## config.mk

```make
export PLATFORM = ihp-sg13g2
export DESIGN_NAME = tpm_host_sequencer_flat
export DESIGN_NICKNAME = d
export VERILOG_FILES = /design/src/rtl/tpm_host_sequencer_pkg.sv /design/src/rtl/tpm_host_sequencer_if.sv /design/src/rtl/tpm_host_sequencer_timeout_counter.sv /design/src/rtl/tpm_host_sequencer.sv /design/src/flat_wrapper.sv
export SDC_FILE = /design/constraint.sdc
export NUM_CORES = 1
export LEC_CHECK = 0
export BUFFER_PORTS_ARGS = -buffer_cell sg13g2_buf_2
export CELL_PAD_IN_SITES_DETAIL_PLACEMENT = 1
export CELL_PAD_IN_SITES_GLOBAL_PLACEMENT = 1
export CORE_ASPECT_RATIO = 1.1
export CORE_UTILIZATION = 44
export DETAILED_ROUTE_END_ITERATION = 8
export GPL_ROUTABILITY_DRIVEN = 0
export PLACE_DENSITY = 0.78
export SLEW_MARGIN = 10
export SYNTH_ARGS = -nofsm -noshare
export SYNTH_HDL_FRONTEND = slang
export SYNTH_SLANG_ARGS = --single-unit
```

## constraint.sdc

```tcl
create_clock -name i_clk -period 1.5 [get_ports i_clk]
set_clock_uncertainty 0.2 [all_clocks]
set_input_delay 0.075 -clock i_clk [delete_from_list [all_inputs] [get_ports i_clk]]
set_output_delay 0.075 -clock i_clk [all_outputs]
set_load 0.1 [all_outputs]
```

## src/rtl/tpm_host_sequencer_pkg.sv

```systemverilog
// tpm_defs: state encoding, command/response codes and startup types shared by the TPM host blocks
package tpm_defs;
  typedef enum logic [3:0] {
    S_IDLE, S_INIT, S_SETTLE, S_STARTUP, S_WAIT_SU, S_SELFTEST,
    S_WAIT_ST, S_READY, S_SHUTDOWN, S_WAIT_SD, S_FAIL
  } state_e;
  typedef enum logic [1:0] {
    CMD_STARTUP  = 2'd0,
    CMD_SHUTDOWN = 2'd1,
    CMD_SELFTEST = 2'd2
  } cmd_e;
  localparam logic [3:0] RC_FAILURE    = 4'b0000;
  localparam logic [3:0] RC_INITIALIZE = 4'b0001;
  localparam logic [3:0] RC_VALUE      = 4'b0010;
  localparam logic [3:0] RC_SUCCESS    = 4'b1111;
  localparam logic SU_CLEAR = 1'b0;
  localparam logic SU_STATE = 1'b1;
endpackage

```

## src/rtl/tpm_host_sequencer_if.sv

```systemverilog
// tpm_host_sequencer_if: command/response handshake between the host sequencer and the TPM
interface tpm_host_sequencer_if import tpm_defs::*; ();
  logic       tpm_init;
  logic       cmd_valid;
  logic       cmd_ready;
  cmd_e       cmd_code;
  logic       cmd_param;
  logic       rsp_valid;
  logic [3:0] rsp_code;
  modport master (output tpm_init, cmd_valid, cmd_code, cmd_param, input cmd_ready, rsp_valid, rsp_code);
  modport slave  (input tpm_init, cmd_valid, cmd_code, cmd_param, output cmd_ready, rsp_valid, rsp_code);
endinterface

```

## src/rtl/tpm_host_sequencer_timeout_counter.sv

```systemverilog
// tpm_timeout_counter: saturating cycle counter flagging the LIMIT-th counted cycle
module tpm_timeout_counter #(
  parameter int LIMIT = 4
) (
  input  logic i_clk,
  input  logic i_rst_n,
  input  logic i_clear,
  input  logic i_en,
  output logic o_expired
);
  localparam int W = $clog2(LIMIT + 1);
  localparam logic [W-1:0] LAST = W'(LIMIT - 1);
  localparam logic [W-1:0] MAX  = W'(LIMIT);
  logic [W-1:0] r_count;
  // count enabled cycles, holding at MAX instead of wrapping
  always_ff @(posedge i_clk or negedge i_rst_n)
    if (!i_rst_n) r_count <= '0;
    else if (i_clear) r_count <= '0;
    else if (i_en && r_count != MAX) r_count <= r_count + W'(1);
  assign o_expired = r_count >= LAST;
endmodule

```

## src/rtl/tpm_host_sequencer.sv

```systemverilog
// tpm_host_sequencer: drives the TPM power-up (init, startup, self-test) and shutdown command sequence
module tpm_host_sequencer import tpm_defs::*; #(
  parameter int SETTLE_CYCLES  = 4,
  parameter int TIMEOUT_CYCLES = 200
) (
  input  logic                        i_clk,
  input  logic                        i_rst_n,
  input  logic                        i_start,
  input  logic                        i_startup_type,
  input  logic                        i_do_selftest,
  input  logic                        i_shutdown_req,
  input  logic                        i_shutdown_type,
  tpm_host_sequencer_if.master        bus,
  output logic                        o_ready,
  output logic                        o_busy,
  output logic                        o_fail,
  output logic [3:0]                  o_last_rc
);
  state_e     r_state, w_next;
  logic       r_param, r_retry, r_selftest;
  logic [3:0] r_last_rc;
  logic       w_settle_done, w_timeout, w_wait, w_ok, w_retry, w_go, w_cmd_valid;
  assign w_wait      = r_state inside {S_WAIT_SU, S_WAIT_ST, S_WAIT_SD};
  assign w_ok        = bus.rsp_code == RC_SUCCESS;
  assign w_retry     = bus.rsp_code == RC_VALUE && r_param == SU_STATE && !r_retry;
  assign w_go        = i_start && (r_state == S_IDLE || r_state == S_FAIL);
  assign w_cmd_valid = r_state inside {S_STARTUP, S_SELFTEST, S_SHUTDOWN};
  tpm_timeout_counter #(.LIMIT(SETTLE_CYCLES)) u_settle (
    .i_clk(i_clk), .i_rst_n(i_rst_n), .i_clear(r_state != S_SETTLE),
    .i_en(r_state == S_SETTLE), .o_expired(w_settle_done));
  tpm_timeout_counter #(.LIMIT(TIMEOUT_CYCLES)) u_timeout (
    .i_clk(i_clk), .i_rst_n(i_rst_n), .i_clear(!w_wait),
    .i_en(w_wait), .o_expired(w_timeout));
  // state register; reset abandons any sequence with nothing outstanding
  always_ff @(posedge i_clk or negedge i_rst_n)
    if (!i_rst_n) r_state <= S_IDLE;
    else r_state <= w_next;
  // next state: a response in the last wait cycle takes priority over the timeout
  always_comb begin
    w_next = r_state;
    unique case (r_state)
      S_IDLE:     if (i_start) w_next = S_INIT;
      S_INIT:     w_next = S_SETTLE;
      S_SETTLE:   if (w_settle_done) w_next = S_STARTUP;
      S_STARTUP:  if (bus.cmd_ready) w_next = S_WAIT_SU;
      S_WAIT_SU:  if (bus.rsp_valid) w_next = w_ok ? (r_selftest ? S_SELFTEST : S_READY) : w_retry ? S_STARTUP : S_FAIL;
                  else if (w_timeout) w_next = S_FAIL;
      S_SELFTEST: if (bus.cmd_ready) w_next = S_WAIT_ST;
      S_WAIT_ST:  if (bus.rsp_valid) w_next = w_ok ? S_READY : S_FAIL;
                  else if (w_timeout) w_next = S_FAIL;
      S_READY:    if (i_shutdown_req) w_next = S_SHUTDOWN;
      S_SHUTDOWN: if (bus.cmd_ready) w_next = S_WAIT_SD;
      S_WAIT_SD:  if (bus.rsp_valid) w_next = w_ok ? S_IDLE : S_FAIL;
                  else if (w_timeout) w_next = S_FAIL;
      S_FAIL:     if (i_start) w_next = S_INIT;
      default:    w_next = S_IDLE;
    endcase
  end
  // command parameter, retry/self-test options sampled at start, and response capture
  always_ff @(posedge i_clk or negedge i_rst_n)
    if (!i_rst_n) begin
      r_param    <= 1'b0;
      r_retry    <= 1'b0;
      r_selftest <= 1'b0;
      r_last_rc  <= RC_SUCCESS;
    end else begin
      if (w_go) begin
        r_param    <= i_startup_type;
        r_retry    <= 1'b0;
        r_selftest <= i_do_selftest;
      end else if (r_state == S_WAIT_SU && bus.rsp_valid && w_retry) begin
        r_param <= SU_CLEAR;
        r_retry <= 1'b1;
      end else if (r_state == S_WAIT_SU && w_next == S_SELFTEST) r_param <= 1'b0;
      else if (r_state == S_READY && i_shutdown_req) r_param <= i_shutdown_type;
      if (w_wait && bus.rsp_valid) r_last_rc <= bus.rsp_code;
      else if (w_wait && w_timeout) r_last_rc <= RC_FAILURE;
    end
  assign bus.tpm_init  = r_state == S_INIT;
  assign bus.cmd_valid = w_cmd_valid;
  assign bus.cmd_code  = r_state == S_SHUTDOWN ? CMD_SHUTDOWN : r_state == S_SELFTEST ? CMD_SELFTEST : CMD_STARTUP;
  assign bus.cmd_param = w_cmd_valid & r_param;
  assign o_ready       = r_state == S_READY;
  assign o_fail        = r_state == S_FAIL;
  assign o_busy        = !(r_state inside {S_IDLE, S_READY, S_FAIL});
  assign o_last_rc     = r_last_rc;
endmodule

```

## src/flat_wrapper.sv

```systemverilog
// flat-port wrapper written by rule: the top's interface ports become plain ports
module tpm_host_sequencer_flat import tpm_defs::*;
#(
  parameter int SETTLE_CYCLES  = 4,
  parameter int TIMEOUT_CYCLES = 200
)
  (i_clk, i_rst_n, i_start, i_startup_type, i_do_selftest, i_shutdown_req, i_shutdown_type, o_ready, o_busy, o_fail, o_last_rc, bus_tpm_init, bus_cmd_valid, bus_cmd_code, bus_cmd_param, bus_cmd_ready, bus_rsp_valid, bus_rsp_code);
  tpm_host_sequencer_if bus_i ();
  input  logic i_clk;
  input  logic i_rst_n;
  input  logic i_start;
  input  logic i_startup_type;
  input  logic i_do_selftest;
  input  logic i_shutdown_req;
  input  logic i_shutdown_type;
  output logic o_ready;
  output logic o_busy;
  output logic o_fail;
  output logic [3:0] o_last_rc;
  output wire logic [$bits(bus_i.tpm_init)-1:0] bus_tpm_init;
  output wire logic [$bits(bus_i.cmd_valid)-1:0] bus_cmd_valid;
  output wire logic [$bits(bus_i.cmd_code)-1:0] bus_cmd_code;
  output wire logic [$bits(bus_i.cmd_param)-1:0] bus_cmd_param;
  input wire logic [$bits(bus_i.cmd_ready)-1:0] bus_cmd_ready;
  input wire logic [$bits(bus_i.rsp_valid)-1:0] bus_rsp_valid;
  input wire logic [$bits(bus_i.rsp_code)-1:0] bus_rsp_code;
  assign bus_tpm_init = bus_i.tpm_init;
  assign bus_cmd_valid = bus_i.cmd_valid;
  assign bus_cmd_code = bus_i.cmd_code;
  assign bus_cmd_param = bus_i.cmd_param;
  assign bus_i.cmd_ready = bus_cmd_ready;
  assign bus_i.rsp_valid = bus_rsp_valid;
  assign bus_i.rsp_code = bus_rsp_code;
  tpm_host_sequencer #(.SETTLE_CYCLES(SETTLE_CYCLES), .TIMEOUT_CYCLES(TIMEOUT_CYCLES)) u_core (.i_clk(i_clk), .i_rst_n(i_rst_n), .i_start(i_start), .i_startup_type(i_startup_type), .i_do_selftest(i_do_selftest), .i_shutdown_req(i_shutdown_req), .i_shutdown_type(i_shutdown_type), .bus(bus_i), .o_ready(o_ready), .o_busy(o_busy), .o_fail(o_fail), .o_last_rc(o_last_rc));
endmodule
```

# Word level (Yosys, flattened, before mapping)
# Index checks and enable logic that the tools add are counted.
[op_classes] eq_ne=17 n_reduce_logical=23 mux=30 bitwise=1 order_cmp=2 add_sub_neg=2
[op_table] cell="4-bit two-way mux" n=16
[op_table] cell="4-bit case mux with 10 select lines" n=1
[op_table] cell="4-bit by 3-bit equality test with 1-bit output (second input constant)" n=5
[op_table] cell="4-bit equality test (second input constant)" n=4
[op_table] cell="8-bit two-way mux" n=2
[op_table] cell="4-bit by 2-bit equality test with 1-bit output (second input constant)" n=3
[op_table] cell="1-bit logical AND" n=11
[op_table] cell="3-bit nonzero test" n=3
[op_table] cell="8-bit by 1-bit adder with 8-bit output (second input constant)" n=1
[op_table] cell="8-bit greater-or-equal comparator (second input constant)" n=1
[op_table] cell="8-bit != test (second input constant)" n=1
[op_table] cell="1-bit two-way mux" n=6
[op_table] cell="2-bit two-way mux" n=3
[op_table] cell="3-bit two-way mux" n=2
[op_table] cell="2-bit nonzero test" n=3
[op_table] cell="4-bit by 1-bit equality test with 1-bit output (second input constant)" n=1
[op_table] cell="4-bit logical NOT" n=1
[op_table] cell="4-bit by 2-bit != test with 1-bit output (second input constant)" n=1
[op_table] cell="4-bit nonzero test" n=1
[op_table] cell="3-bit by 1-bit adder with 3-bit output (second input constant)" n=1
[op_table] cell="3-bit by 2-bit greater-or-equal comparator with 1-bit output (second input constant)" n=1
[op_table] cell="3-bit != test (second input constant)" n=1
[op_table] cell="1-bit logical NOT" n=2
[op_table] cell="2-bit by 1-bit != test with 1-bit output (second input constant)" n=1
[op_table] cell="3 further kinds" n=3
[totals] in_bits=13 register_bits=22 out_inout_bits=12

# Longest topological paths before layout
# Gate-level depths: netlist of the first run.
[logic_depth] depth_word=12 ltp_mapped=6 ltp_nobuf=5

# Hierarchy
# Synthesis of the first run repeated with hierarchy kept, for this count alone.
[hier_totals] hier_cells=177 hier_area_um2=2554.5
[by_module_without_submodules] module="tpm_host_sequencer" cells_per_inst=118 area_each_um2=1538.4 instances=1
[by_module_without_submodules] module="tpm_timeout_counter (u_core.u_timeout)" cells_per_inst=45 area_each_um2=756.6 instances=1
[by_module_without_submodules] module="tpm_timeout_counter (u_core.u_settle)" cells_per_inst=14 area_each_um2=259.5 instances=1

# Worst setup path after synthesis of the first run
# No wires, ideal clock.
[synth_timing] kind="register -> output" from="reg u_core.r_state[1]" to="out bus_cmd_param" path_buffers=1 setup_slack_ns=-0.485 path_stages_with_launch=6 arrival_time_ns=1.710 t_required_ns=1.225 path_cell_list="dfrbpq_1 -> buf_8 -> nor2_1 -> and2_1 -> nand2b_1 -> and2_1"
[synth_between] elab_chain_len=3
[synth_rtl] element="start, declared" line="tpm_host_sequencer.sv:19" rtl="state_e r_state, w_next;"
[synth_rtl] element="start signal, assigned" line="tpm_host_sequencer.sv:37" rtl="else r_state <= w_next;"
[synth_rtl] element="4-bit by 2-bit equality test with 1-bit output, or another cell as far along" line="tpm_host_sequencer.sv:27" rtl="assign w_cmd_valid = r_state inside {S_STARTUP, S_SELFTEST, S_SHUTDOWN};"
[synth_rtl] element="3-bit nonzero test (*)" line="tpm_host_sequencer.sv:27"
[synth_rtl] element="net bus_cmd_valid" line="flat_wrapper.sv:21" rtl="output wire logic [$bits(bus_i.cmd_valid)-1:0] bus_cmd_valid;"
[synth_rtl] element="1-bit bitwise AND (*)" line="tpm_host_sequencer.sv:82" rtl="assign bus.cmd_param = w_cmd_valid & r_param;"
[synth_rtl] element="end, declared" line="flat_wrapper.sv:23" rtl="output wire logic [$bits(bus_i.cmd_param)-1:0] bus_cmd_param;"
# The timed path passes the listed nets; every way through them passes the cells marked *.

# Final worst setup path of the first run
[layout_timing] from="reg u_core.r_state[2]" to="out bus_cmd_param"
[layout_between] elab_chain_len=3
[layout_rtl] element="4-bit by 2-bit equality test with 1-bit output, or another cell as far along" line="tpm_host_sequencer.sv:27"
[layout_rtl] element="3-bit nonzero test (*)" line="tpm_host_sequencer.sv:27"
[layout_rtl] element="1-bit bitwise AND (*)" line="tpm_host_sequencer.sv:82"
# Every way passes the cells marked *; elsewhere a longest branch is shown, timed or not.

==> out/qor.yml, run 1 <==
mostFrequentLayoutCells: "buf_2 (24), dfrbpq_1 (19), nor2_1 (18)"
synth_compound_area_frac: 0.0866
antennaDiodeCount: 0
rr_worst_depth: 5
netlist_instances: 164
clock_latency_ns: 0.19
nWellTaps: 0
crit_family: "simple AND/OR/NAND/NOR gates"
fill_cells: 393
io_buffer_count: 24
ios: 25
drt_first_pass_iters: 4
antenna_found_initial: 0
worstPathCellList: "buf_2 -> xor2_1 -> nand3_1 -> nand2b_1 -> and2_2 -> buf_8"
vias: 1296
min_path_cells: 3
dieArea_um2: 12200
slew_violations: 0
num_rows: 20
wl_metal3_um: 1940
path_clk_slew_ns: 0.04
cts_buffers: 5
p_int_mw: 1.53
core_um2: 5410
grt_pass1_wl_um: 8750
outcome: "finished clean"
max_slew.worst_pin.slew_ns: 0.256
drtAntennaViolNets: 0
path_depth: 6
path_class: "reg -> out"
grt_overflow: 0
htreeDepth: 2
grt.total_usage: 0.0662
synth-simple-area-share: 0.342
yosysSeqAreaShare: 0.429
cts_setup_buffers: 0
drcViolationCount: 0
synth-xor-area-share: 0.0635
wl_per_cell_um: 25.3
pwr-share-seq: 0.432
fin_area_um2: 2970
relSlewSlack: 0.898
critPathArrivalTime_ns: 1.11
clockPowerShare: 0.098
wl_metal4_um: 178
cts_buffer_depth: 2
hold_ws_ns: 0.0307
yosys_warnings: 1
drv_fanout: 0
powerDensity_nw_per_um2: 863
layout_commonest_cell: "buf_2"
hold_viol: 0
grt_pass1_vias: 1376
synth_area_um2: 2510
rsz0062_at_grt: "false"
grt_max_degree: 9
placed_area_um2: 2730
crit_required_ns: 1.22
switchingPower_mw: 1.03
die_h_um: 114
slowest_stage: "dfrbpq_1"
cp-start-kind: "flip-flop"
multi_input_area_um2: 1290
slowest_delay_ns: 0.24
yosysUniqueCellTypes: 29
wl_metal2_um: 3210
cts_sinks: 22
fin_crit_sh: 0.922
chipWidth_um: 107
ir_drop_mv: 5.01
fin_crit_ns: 1.38
leakagePower_nw: 144
pwr-share-comb: 0.469
synth_mux_area_frac: 0.0159
routed_via_density: 6.17
switching_share: 0.403
max-cap-violations: 0
seq_area_um2: 1080
syn_nets: 177
crit_fanout: 8
clk_root_buffer_cell: "buf_4"
drt_iter0_drc: 139
finalWirelength_um: 5320
finalNetCount: 223
hpwl_um: 4300
finalSetupTns_ns: 0
setup_viol: 0
synth-seq-cells: 22
crit_path_end_kind: "output port"
path_buf_inv: 2
hold_path_class: "in -> reg"
start_util: 0.465
synth_comb_area_leader: "simple AND/OR/NAND/NOR gates"
syn_to_final_growth_pct: 18.3
avgSynthCellArea_um2: 15.3
drive_gt1_frac: 0.214
cts_tree: "done"
timing.fmax_mhz: 723
## Yosys cell counts
| cell type | count | area share |
|---|---|---|
| xnor2_1 | 5 | 0.029 |
| nand2b_1 | 7 | 0.025 |
| nor2b_2 | 3 | 0.015 |
| and3_1 | 1 | 0.0051 |
| o21ai_1 | 3 | 0.011 |
| nor4_1 | 2 | 0.0087 |
| nor2_1 | 20 | 0.058 |
| a221oi_1 | 2 | 0.012 |
| or2_1 | 4 | 0.014 |
| a22oi_1 | 5 | 0.022 |
| and2_1 | 11 | 0.040 |
| or2_2 | 1 | 0.0043 |
| nand4_1 | 7 | 0.030 |
| and4_1 | 2 | 0.012 |
| xor2_1 | 6 | 0.035 |
| nor3_1 | 4 | 0.014 |
| a21oi_1 | 9 | 0.032 |
| a21o_1 | 2 | 0.010 |
| dfrbpq_1 | 22 | 0.43 |
| nand2_1 | 10 | 0.029 |
| buf_4 | 1 | 0.0058 |
| nand3b_1 | 2 | 0.010 |
| nand3_1 | 11 | 0.040 |
| nor2b_1 | 7 | 0.025 |
| or3_1 | 1 | 0.0051 |
| mux2_2 | 2 | 0.016 |
| buf_8 | 4 | 0.038 |
| inv_1 | 9 | 0.019 |
| nor3_2 | 1 | 0.0065 |
## cells by family after synthesis
family,after synthesis
AO/OA/AOI/OAI,21
XOR/XNOR,11
buffers and inverters,14
flip-flops,22
multiplexers,2
AND/OR/NAND/NOR,94
## repair_timing
action,in CTS,in global routing
gates resized for setup,0,2
hold buffers,9,0
endpoints found under the setup margin,0,2
endpoints found under the hold margin,10,0
## path summary, 6_finish.rpt
kind / from / endpoint / slack, ns
worst min register to register: u_core.u_settle.r_count[0]$_DFFE_PN0P_ / u_core.u_settle.r_count[0]$_DFFE_PN0P_ / 0.09
max in group asynchronous: i_rst_n / u_core.r_state[2]$_DFF_PN0_ / 0.53
worst max-delay path: u_core.r_state[2]$_DFF_PN0_ / bus_cmd_param / 0.12
worst max register to register: u_core.r_state[2]$_DFF_PN0_ / u_core.r_param$_DFFE_PN0P_ / 0.16
min in group asynchronous: i_rst_n / u_core.u_timeout.r_count[0]$_DFFE_PN0P_ / 0.27
worst min-delay path: bus_rsp_valid / u_core.o_last_rc[2]$_DFFE_PN1P_ / 0.03
## power groups by stage
stage / sequential [mW] / combinational [mW] / clock [mW]
finish: 1.11 / 1.20 / 0.252
global route: 1.12 / 1.29 / 0.288
CTS: 1.11 / 1.20 / 0.261
detailed placement: 1.12 / 1.17 / 0
global placement: 1.11 / 1.15 / 0
floorplan: 1.09 / 0.975 / 0
## worst register-to-register path, delay by kind of cell (launching register included)
family | cells | stage delay (ns)
AO/OA/AOI/OAI | 1 | 0.09
flip-flops | 1 | 0.24
AND/OR/NAND/NOR | 4 | 0.70
## stage by stage
step	worst slack (ns)	util	cells	power, mW
floorplan	-0.188	-	164	2.07
global placement	0.199	0.506	194	2.26
detailed placement	0.149	0.506	194	2.29
CTS	0.0471	0.548	210	2.56
global route	0.0110	0.550	210	2.70
finish	0.118	0.550	210	2.56
## layout make-up
class | instances | share of cell area
Sequential cell | 22 | 0.364
Clock buffer | 5 | 0.0244
Inverter | 9 | 0.0165
Clock inverter | 2 | 0.00366
Timing Repair Buffer | 44 | 0.158
Multi-Input combinational cell | 128 | 0.433
## routing by layer
| layer | global-route usage | vias up | part of all wire |
|---|---|---|---|
| Metal3 | 0.0877 | 26 | 0.36 |
| Metal4 | 0 | 0 | 0.033 |
| Metal2 | 0.190 | 601 | 0.60 |
| Metal1 | - | 669 | - |
| Metal5 | 0 | - | 0 |
## flip-flops by register name, summed over array words and instances, names as in the netlist
name	count
u_core.u_settle.r_count	3
u_core.r_param	1
u_core.o_last_rc	4
u_core.r_retry	1
u_core.u_timeout.r_count	8
u_core.r_state	4
u_core.r_selftest	1
Power figures use the tool's default switching activity.
==> run 2, diff against run 1 <==
Settings changed: CORE_MARGIN set to 30.
==> run 2 against run 1 <==
Compared with the run above: largest cell class unchanged; cell area decreased by 1.9%; core utilization fell by 1.0 points; first-iteration DRC count fell by 68%; register-to-register slack worse by 0.05 ns; sequential share of layout area rose by 0.70 points; sequential power barely moved; critical path depth is the same; largest power group unchanged; via count is 0.77% lower; combinational power barely moved; clock-buffer cell count unchanged; cell count shrank 1.9%; clock power increased by 3%.
==> out/qor.yml, run 2 (same netlist as run 1, synthesis figures left out) <==
start_util: 0.465
wl_per_cell_um: 27.5
clk_root_buffer_cell: "buf_4"
grt_overflow: 0
cts_buffer_depth: 2
antennaDiodeCount: 0
grt_max_degree: 9
finalNetCount: 219
grt_pass1_vias: 1286
fin_crit_ns: 1.42
hold_viol: 0
chipWidth_um: 132
drtAntennaViolNets: 0
largest_reg_flops: 8
htreeDepth: 2
ios: 25
cp-start-kind: "flip-flop"
placed_cells: 193
antenna_found_initial: 0
die_h_um: 139
finalNonFillerCells: 206
core_um2: 5410
max_slew.worst_pin.slew_ns: 0.247
ir_drop_mv: 8.29
fin_crit_sh: 0.947
crit_fanout: 8
syn_to_final_growth_pct: 16.0
drive_gt1_frac: 0.218
cts_buffers: 5
grt_pass1_wl_um: 8680
slew_violations: 0
mostFrequentLayoutCells: "buf_2 (24), dfrbpq_1 (19), nor2_1 (18)"
finalWirelength_um: 5660
leakagePower_nw: 146
outcome: "finished clean"
powerDensity_nw_per_um2: 877
path_clk_slew_ns: 0.04
critPathArrivalTime_ns: 1.15
relSlewSlack: 0.901
drt_iter0_drc: 44
cts_setup_buffers: 0
dieArea_um2: 18400
crit_required_ns: 1.22
num_rows: 20
timing.fmax_mhz: 704
drv_fanout: 0
routed_via_density: 6.24
nWellTaps: 0
path_class: "reg -> out"
crit_path_end_kind: "output port"
vias: 1286
cts_sinks: 22
cts_tree: "done"
setup_viol: 0
rsz0062_at_grt: "false"
io_buffer_count: 24
max-cap-violations: 0
layout_commonest_cell: "buf_2"
clock_latency_ns: 0.19
grt.total_usage: 0.0425
drcViolationCount: 0
top_register: "u_core.u_timeout.r_count"
hpwl_um: 4610
final_core_util: 0.539
hold_path_class: "in -> reg"
drt_first_pass_iters: 4
==> run 2: per-stage QoR <==
step	worst slack, ns	area (um^2)	total power [mW]	hold WS (ns)	TNS [ns]
after floorplan	-0.188	2530	2.07	-0.0529	-0.188
after detailed placement	0.143	2730	2.30	0.0346	0
after global routing	0.00605	2920	2.68	0.0322	0
after global placement	0.209	2730	2.27	0.0249	0
after CTS	0.0254	2910	2.57	0.0162	0
final	0.0791	2920	2.56	0.0111	0
==> run 2: path summary, 6_finish.rpt <==
path	from	to	slack, ns	cells after the start
hold / removal	i_shutdown_req	u_core.r_state[2]$_DFF_PN0_	0.01	4
hold reg to reg	u_core.u_settle.r_count[0]$_DFFE_PN0P_	u_core.u_settle.r_count[0]$_DFFE_PN0P_	0.09	1
min in group asynchronous	i_rst_n	u_core.u_timeout.r_count[7]$_DFFE_PN0P_	0.24	2
setup / recovery	u_core.r_state[0]$_DFF_PN0_	bus_cmd_param	0.08	6
setup reg to reg	u_core.r_state[2]$_DFF_PN0_	u_core.r_param$_DFFE_PN0P_	0.11	5
max in group asynchronous	i_rst_n	u_core.r_state[0]$_DFF_PN0_	0.54	3
==> run 2: cell type report <==
class	instances	area (um^2)
Inverter	9	49.0
Clock buffer	5	72.6
Clock inverter	2	10.9
Fill cell	397	2490
Sequential cell	22	1080
Multi-Input combinational cell	128	1290
Timing Repair Buffer	40	412
==> run 2: repair_timing <==
item                       in CTS  in global routing
hold buffers                    6                  0
setup endpoints to repair       0                  2
gates resized for setup         0                  2
hold endpoints to repair        7                  0
==> run 2: power breakdown <==
| group | total [mW] | switching, mW | internal [mW] |
|---|---|---|---|
| Sequential | 1.12 | 0.102 | 1.01 |
| Clock | 0.259 | 0.132 | 0.127 |
| Combinational | 1.18 | 0.801 | 0.382 |
| Total | 2.56 | 1.03 | 1.52 |
==> run 2: worst max-delay path, cell delays in order, from the launching register on <==
cell and delay, ns:
dfrbpq_2 0.22, buf_1 0.14, nor2_2 0.15, and2_2 0.14, nand2b_1 0.08, and2_2 0.11
buf_8 0.10
==> run 2: layer usage <==
| metal | share of wire | routed length, um | GRT usage |
|---|---|---|---|
| Metal4 | 0.010 | 57 | 0 |
| Metal2 | 0.62 | 3530 | 0.124 |
| Metal3 | 0.37 | 2070 | 0.0542 |
| Metal5 | 0 | 0 | 0 |
